File: src/rtl/serial_paralelo_alineador.sv
// Receive-side deserializer: turns the 1-bit line into 10-bit 8b/10b code groups,
// aligns word boundaries on the K28.5 comma and tracks symbol lock.
module serial_paralelo_alineador #(
  parameter int COMMA_LOCK_CNT = 2,
  parameter int MAX_GAP        = 16
) (
  input  logic       clk,
  input  logic       rst,
  input  logic       enb,
  input  logic       serialIn,
  output logic [9:0] dataOut,
  output logic       valid,
  output logic       commaOut,
  output logic       locked
);

  typedef enum logic [1:0] {
    UNLOCKED = 2'd0,
    LOCKING  = 2'd1,
    LOCKED   = 2'd2
  } state_t;

  localparam logic [9:0] K28_5_RDN = 10'h0FA;
  localparam logic [9:0] K28_5_RDP = 10'h305;
  localparam logic [2:0] LOCK_LAST = 3'(COMMA_LOCK_CNT - 1);
  localparam logic [7:0] GAP_LAST  = 8'(MAX_GAP - 1);

  state_t     state_q, state_d;
  logic [9:0] sh_reg;
  logic [3:0] bit_cnt_q, bit_cnt_d;
  logic [2:0] comma_cnt_q, comma_cnt_d;
  logic [7:0] gap_cnt_q, gap_cnt_d;
  logic [9:0] nxt;
  logic       is_comma;
  logic       at_bnd;
  logic       emit;

  // The word completed by this edge's bit; every comparison looks at it.
  assign nxt      = {sh_reg[8:0], serialIn};
  assign is_comma = (nxt == K28_5_RDN) || (nxt == K28_5_RDP);
  assign at_bnd   = (bit_cnt_q == 4'd9);

  always_comb begin
    // NOTE: every variable written here gets a default first, so no path can infer a latch.
    state_d     = state_q;
    bit_cnt_d   = at_bnd ? 4'd0 : bit_cnt_q + 4'd1;
    comma_cnt_d = comma_cnt_q;
    gap_cnt_d   = gap_cnt_q;
    emit        = 1'b0;

    unique case (state_q)
      UNLOCKED: begin
        if (is_comma) begin
          bit_cnt_d   = 4'd0;
          comma_cnt_d = 3'd1;
          if (COMMA_LOCK_CNT == 1) begin
            state_d     = LOCKED;
            comma_cnt_d = 3'd0;
            gap_cnt_d   = 8'd0;
            emit        = 1'b1;
          end else begin
            state_d = LOCKING;
          end
        end
      end

      LOCKING: begin
        if (is_comma && !at_bnd) begin
          bit_cnt_d   = 4'd0;
          comma_cnt_d = 3'd1;
        end else if (is_comma) begin
          if (comma_cnt_q == LOCK_LAST) begin
            state_d     = LOCKED;
            comma_cnt_d = 3'd0;
            gap_cnt_d   = 8'd0;
            emit        = 1'b1;
          end else if (comma_cnt_q != 3'd7) begin
            comma_cnt_d = comma_cnt_q + 3'd1;
          end
        end
      end

      LOCKED: begin
        // A comma off the current grid means the boundary slipped: re-acquire.
        if (is_comma && !at_bnd) begin
          state_d     = LOCKING;
          bit_cnt_d   = 4'd0;
          comma_cnt_d = 3'd1;
          gap_cnt_d   = 8'd0;
        end else if (at_bnd) begin
          emit = 1'b1;
          if (is_comma) begin
            gap_cnt_d = 8'd0;
          end else if (gap_cnt_q == GAP_LAST) begin
            state_d     = UNLOCKED;
            gap_cnt_d   = 8'd0;
            comma_cnt_d = 3'd0;
          end else if (gap_cnt_q != 8'hFF) begin
            gap_cnt_d = gap_cnt_q + 8'd1;
          end
        end
      end

      default: begin
        state_d     = UNLOCKED;
        comma_cnt_d = 3'd0;
        gap_cnt_d   = 8'd0;
      end
    endcase
  end

  // NOTE: state uses non-blocking assignments so every register samples pre-edge values.
  always_ff @(posedge clk or posedge rst) begin
    if (rst) begin
      state_q     <= UNLOCKED;
      sh_reg      <= '0;
      bit_cnt_q   <= '0;
      comma_cnt_q <= '0;
      gap_cnt_q   <= '0;
      dataOut     <= '0;
      valid       <= 1'b0;
      commaOut    <= 1'b0;
      locked      <= 1'b0;
    end else if (enb) begin
      state_q     <= state_d;
      sh_reg      <= nxt;
      bit_cnt_q   <= bit_cnt_d;
      comma_cnt_q <= comma_cnt_d;
      gap_cnt_q   <= gap_cnt_d;
      valid       <= emit;
      commaOut    <= emit && is_comma;
      locked      <= (state_d == LOCKED);
      if (emit) dataOut <= nxt;
    end else begin
      // Frozen cycle: strobes drop, data and lock status hold.
      valid    <= 1'b0;
      commaOut <= 1'b0;
    end
  end

endmodule
File: config.mk
export PLATFORM = asap7
export DESIGN_NAME = serial_paralelo_alineador
export DESIGN_NICKNAME = d
export VERILOG_FILES = /design/src/rtl/serial_paralelo_alineador.sv
export SDC_FILE = /design/constraint.sdc
export NUM_CORES = 1
export LEC_CHECK = 0
export BUFFER_PORTS_ARGS = -buffer_cell BUFx4_ASAP7_75t_R
export CAP_MARGIN = 25
export CORE_UTILIZATION = 29
export CORNER = WC
export CTS_BUF_LIST = BUFx2_ASAP7_75t_R
export DETAILED_ROUTE_END_ITERATION = 8
export HOLD_SLACK_MARGIN = 8.0
export PLACE_DENSITY = 0.53
export SLEW_MARGIN = 0
export SYNTH_ARGS = -nofsm -noshare
export SYNTH_HDL_FRONTEND = slang
export SYNTH_SLANG_ARGS = --single-unit
export TNS_END_PERCENT = 1
File: constraint.sdc
# times in ps, capacitances in fF
create_clock -name clk -period 1010 [get_ports clk]
set_clock_uncertainty 20 [all_clocks]
set_input_delay 0 -clock clk [delete_from_list [all_inputs] [get_ports clk]]
set_output_delay 0 -clock clk [all_outputs]
set_load 1 [all_outputs]
==> flow_metrics.tcl, run 1 <==
set metrics [dict create \
    vias 2198 \
    nets 289 \
    hold_violations 0 \
    cts_setup_buffers 0 \
    area_delta_synth_final_pct 17.21 \
    holdCritPathClass "in -> reg" \
    synth.distinct_cells 34 \
    worstMarginPinSlew_ps 256.2 \
    die_y_um 12.41 \
    cts.sinks 38 \
    yosysTopAreaCellShare 0.4583 \
    grt.total_usage 0.04499 \
    synth_flop_cell "DFFASRHQNx1" \
    largest_register_ffs 10 \
    cts_root_buffer "BUFx2" \
    ctsHtreeMaxLevel 2 \
    initial_core_util 0.2955 \
    p_switching_mw 0.04414 \
    postSynthCellCount 227 \
    setup_viol 0 \
    p_int_mw 0.07839 \
    p_leak_nw 331.3 \
    endpoint_kind "register" \
    synth_async_sr_flop_share 1.000 \
    p_total_mw 0.1229 \
    grt_overflow 0 \
    dp_worst_setup_slack_ps 441.9 \
    place_congestion 0.5421 \
    cp_slowest_cell "DFFASRHQNx1" \
    slew_headroom 0.1995 \
    syn_area_um2 31.43 \
    clockBufferDepth 2 \
    synth_area_leaders "DFFASRHQNx1, OA21x2, NAND2x1" \
    path_clk_slew_ps 58 \
    clk_latency_ps 81 \
    rows 38 \
    final_common_cell "INVx1" \
    grt_max_degree 39 \
    cts_buffers 5 \
    status "finished clean" \
    grt_setup_unrepaired "false" \
    worstPathCellList "AND2x2, AND5x1, AO22x2, AND4x1, OA21x2, OA21x2" \
    die_x_um 12.41 \
    report.final.slew_viol_count 0 \
    syn_avg_cell_area_um2 0.1385 \
    route.detailed.drc 0 \
    maxCapViolCount 0 \
    cp-start-kind "register" \
    critical_path_required_ps 1044 \
    grt_pass1_vias 1980 \
    core_um2 106.4 \
    ant_nets 0 \
    wl_per_cell_um 1.472 \
    final.period_utilization 0.5724 \
    combPwrFrac 0.401 \
    utilization 0.3464 \
    max_freq_ghz 1.730 \
    cpMostUsedCell "OA21x2" \
    min_period_ps 578.2 \
    fin_ws_ps 431.8 \
    arrival_ps 613 \
    tns_ps 0 \
    sequentialPowerShare 0.464 \
    p_clk_frac 0.135 \
    yosysSeqAreaShare 0.4583 \
    swShare 0.3593 \
    drt-initial-drc-count 48 \
    crit_type "reg -> reg" \
    pin_count 17 \
    vias_per_cell 6.072 \
    power_density_nw_per_um2 3335 \
    cts_tree "built" \
    crit_fanout 22 \
    hold-worst-slack_ps 20.07 \
    die_area_um2 154.0 \
    mostFrequentLayoutCells "INVx1, DFFASRHQNx1, TIEHIx1" \
    io_buffers 16 \
    layout-drive-gt1-share 0.2972 \
    synth_seq_cells 38 \
    grt_pass1_wl_um 901 \
    routed_wl_um 533 \
    drt_pass1_iterations 4 \
    synth_top_area_cell "DFFASRHQNx1" \
    antennaDiodeCount 0 \
    slowest_delay_ps 127 \
    yosysWarnings 1 \
    place_hpwl_um 375.8 \
    irDropWorstVdd_mv 1.185 \
]
[metal layers]
layer  wire, um  GRT usage  part of all wire
M2          232     0.1073              0.44
M3          249    0.08504              0.47
M4           38    0.01553             0.071
M5           12    0.01306             0.023
M6            0          0                 0
M7            0          0                 0
[through the flow]
stage / cells / area [um^2]
6_report: 362 / 36.84
5_1_grt: 362 / 36.84
4_1_cts: 362 / 36.84
3_5_place_dp: 345 / 35.62
3_3_place_gp: 345 / 35.62
2_1_floorplan: 264 / 33.05
[synthesized netlist by cell type, types with 3 or more instances]
library cell	instances
NOR2x1	8
AND5x1	4
NAND2x1	26
OAI22x1	3
AND3x1	6
OA21x2	30
DFFASRHQNx1	38
AO21x1	8
AO32x1	4
OAI21x1	9
OA211x2	3
INVx1	40
OR3x1	3
OR4x1	3
AND4x1	5
BUFx2	3
BUFx3	4
AND2x2	10
[critical path, delay by kind of cell, from the launching register on]
family	cells	cell delay, ps
flip-flops	1	127
AND/OR/NAND/NOR	3	178
AO/OA/AOI/OAI	3	220
[power groups by stage]
stage	logic [mW]	registers (mW)	clock network, mW
floorplan	0.0410	0.0559	0
global placement	0.0489	0.0580	0
detailed placement	0.0491	0.0582	0
CTS	0.0498	0.0571	0.0173
global route	0.0523	0.0581	0.0181
finish	0.0493	0.0570	0.0166
[worst paths after layout]
check,start,endpoint,slack (ps),cells past startpoint
worst max-delay path,sh_reg[5]$_DFFE_PP0P_,dataOut[8]$_DFFE_PP0P_,432,6
worst min-delay path,serialIn,dataOut[0]$_DFFE_PP0P_,20,6
worst max register to register,sh_reg[5]$_DFFE_PP0P_,dataOut[8]$_DFFE_PP0P_,432,6
worst min register to register,gap_cnt_q[5]$_DFFE_PP0P_,gap_cnt_q[5]$_DFFE_PP0P_,81,1
max in group asynchronous,rst,state_q[0]$_DFFE_PP0P_,886,4
min in group asynchronous,rst,dataOut[6]$_DFFE_PP0P_,21,4
[area by class of cell]
cell class              instances  area [um^2]
fillers                       529        69.53
inverters                      40        1.764
clock inverters                 3       0.2041
tie cells                      38        1.662
clock buffers                   5       0.3645
repair buffers                 25        2.289
multi-input cells             137        13.94
flip-flops and latches         38        14.41
well taps                      76        2.216
[cell families (layout without fill, tap and decap cells)]
family,after synthesis,in the layout,synth area share
AOI/OAI and AO/OA,63,63,0.2217
xor gates and xnor gates,1,1,0.005102
buffers and inverters,51,73,0.09694
DFF,38,38,0.4583
other,1,38,0.001391
and+or+nand+nor,73,73,0.2166
[repair_timing]
action                    CTS  global route
hold buffers                9             0
gates resized for setup     0             0
hold endpoints to repair   52             0
(Power assumes the default switching activity.)
==> run 2, diff against run 1 <==
Settings changed: PLACE_DENSITY 0.53 to 0.55.
Clock period 1010 ps to 520 ps, I/O delays scaled along.
==> run 2 against run 1 <==
Effect of this change: total power grew 100%; sequential share of layout area decreased by 2.2 points; non-clock buffer count rose by 28; critical endpoint is now gap_cnt_q[5]$_DFFE_PP0P_; largest cell class unchanged.
==> flow_metrics.tcl, run 2 (synthesis results as in run 1) <==
set metrics [dict create \
    irDropWorstVdd_mv 2.270 \
    crit_fanout 7 \
    grt_max_degree 39 \
    grt_pass1_vias 2061 \
    io_buffers 16 \
    die_x_um 12.41 \
    drt-m2-wl_um 232 \
    arrival_ps 538 \
    area_delta_synth_final_pct 24.17 \
    hold-worst-slack_ps 16.25 \
    largest_register_ffs 10 \
    p_leak_nw 382.1 \
    min_period_ps 509.1 \
    report.final.slew_viol_count 0 \
    crit_type "reg -> reg" \
    fill_cells 534 \
    p_total_mw 0.2482 \
    status "finished clean" \
    setup_viol 0 \
    critical_path_required_ps 549 \
    wl_per_cell_um 1.386 \
    initial_core_util 0.2955 \
    routed_wl_um 539 \
    drt-initial-drc-count 73 \
    dr_wl_m3_um 257 \
    holdCritPathClass "in -> reg" \
    tns_ps 0 \
    drt_pass1_iterations 2 \
    cts_tree "built" \
    worstMarginPinSlew_ps 251.8 \
    die_y_um 12.41 \
    cp-start-kind "register" \
    dp_worst_setup_slack_ps 2.519 \
    endpoint_kind "register" \
    cts_buffers 5 \
    max_freq_ghz 1.964 \
    cts.sinks 38 \
    core_um2 106.4 \
    cts_root_buffer "BUFx2" \
    rows 38 \
    dr_wl_m4_um 32 \
    place_hpwl_um 391.5 \
    antennaDiodeCount 0 \
    path_clk_slew_ps 56 \
    final.period_utilization 0.9790 \
    grt_pass1_wl_um 918 \
    ctsHtreeMaxLevel 2 \
    maxCapViolCount 0 \
    vias 2248 \
    stdcell_area_um2 39.03 \
    pin_count 17 \
    clockBufferDepth 2 \
    ant_nets 0 \
    place_congestion 0.5132 \
    grt_setup_unrepaired "true" \
    power_density_nw_per_um2 6360 \
    vias_per_cell 5.779 \
    grt_overflow 0 \
    postPlaceCellArea_um2 37.59 \
    slew_headroom 0.2132 \
    die_area_um2 154.0 \
    nets 317 \
    grt.total_usage 0.04550 \
    layout-drive-gt1-share 0.3610 \
    mostFrequentLayoutCells "INVx1, BUFx2, DFFASRHQNx1, TIEHIx1, OA21x2" \
    clk_latency_ps 81 \
    hold_violations 0 \
    fin_ws_ps 10.93 \
    route.detailed.drc 0 \
]
## run 2: power by group
group / internal, mW / switching (mW)
registers: 0.0917 / 0.0132
logic: 0.0596 / 0.0524
clock network: 0.00882 / 0.0223
## run 2: worst max-delay path, stage by stage, from the launching register on
cell and delay (ps):
DFFASRHQNx1 118, AND2x2 43, AND5x1 40, AO22x2 56, OR5x1 75, AND3x2 44
BUFx6f 36, OA21x2 28, OAI22x1 18
## run 2: final timing paths
kind                                           from                  endpoint  slack [ps]  depth (start not counted)
min                                        serialIn    dataOut[0]$_DFFE_PP0P_          16                          6
max reg2reg                   sh_reg[5]$_DFFE_PP0P_  gap_cnt_q[5]$_DFFE_PP0P_          11                          8
max in group asynchronous                       rst     sh_reg[8]$_DFFE_PP0P_         399                          4
max                           sh_reg[5]$_DFFE_PP0P_  gap_cnt_q[5]$_DFFE_PP0P_          11                          8
min in group asynchronous                       rst  gap_cnt_q[6]$_DFFE_PP0P_          21                          4
min reg2reg                gap_cnt_q[5]$_DFFE_PP0P_  gap_cnt_q[5]$_DFFE_PP0P_          79                          1
## run 2: layout make-up
cell class                      count  area [um^2]  area share
Tie cell                           38        1.662     0.04258
Tap cell                           76        2.216     0.05678
Clock buffer                        5       0.3645    0.009339
Clock inverter                      2       0.1312    0.003362
Inverter                           40        1.764     0.04520
Sequential cell                    38        14.41      0.3691
Multi-Input combinational cell    137        14.00      0.3586
Timing Repair Buffer               53        4.491      0.1151
## run 2: layer usage
layer  GRT usage  vias up  part of all wire
M1             -      892                 -
M2        0.1071     1276              0.43
M3       0.08665       67              0.48
M4       0.01211       13             0.059
M5       0.01769        0             0.030
M6             0        0                 0
M7             0        -                 0
## run 2: per-stage QoR
step / std cells / utilization
5_1_grt: 389 / 0.3669
4_1_cts: 389 / 0.3662
6_report: 389 / 0.3669
3_3_place_gp: 370 / 0.3533
2_1_floorplan: 264 / -
3_5_place_dp: 370 / 0.3533
## run 2: repair_timing
action	in CTS	in global routing
setup buffers	2	0
hold buffers	10	0
gates resized for setup	0	2
endpoints found under the setup margin	2	5
pin swaps	0	1
endpoints found under the hold margin	52	0
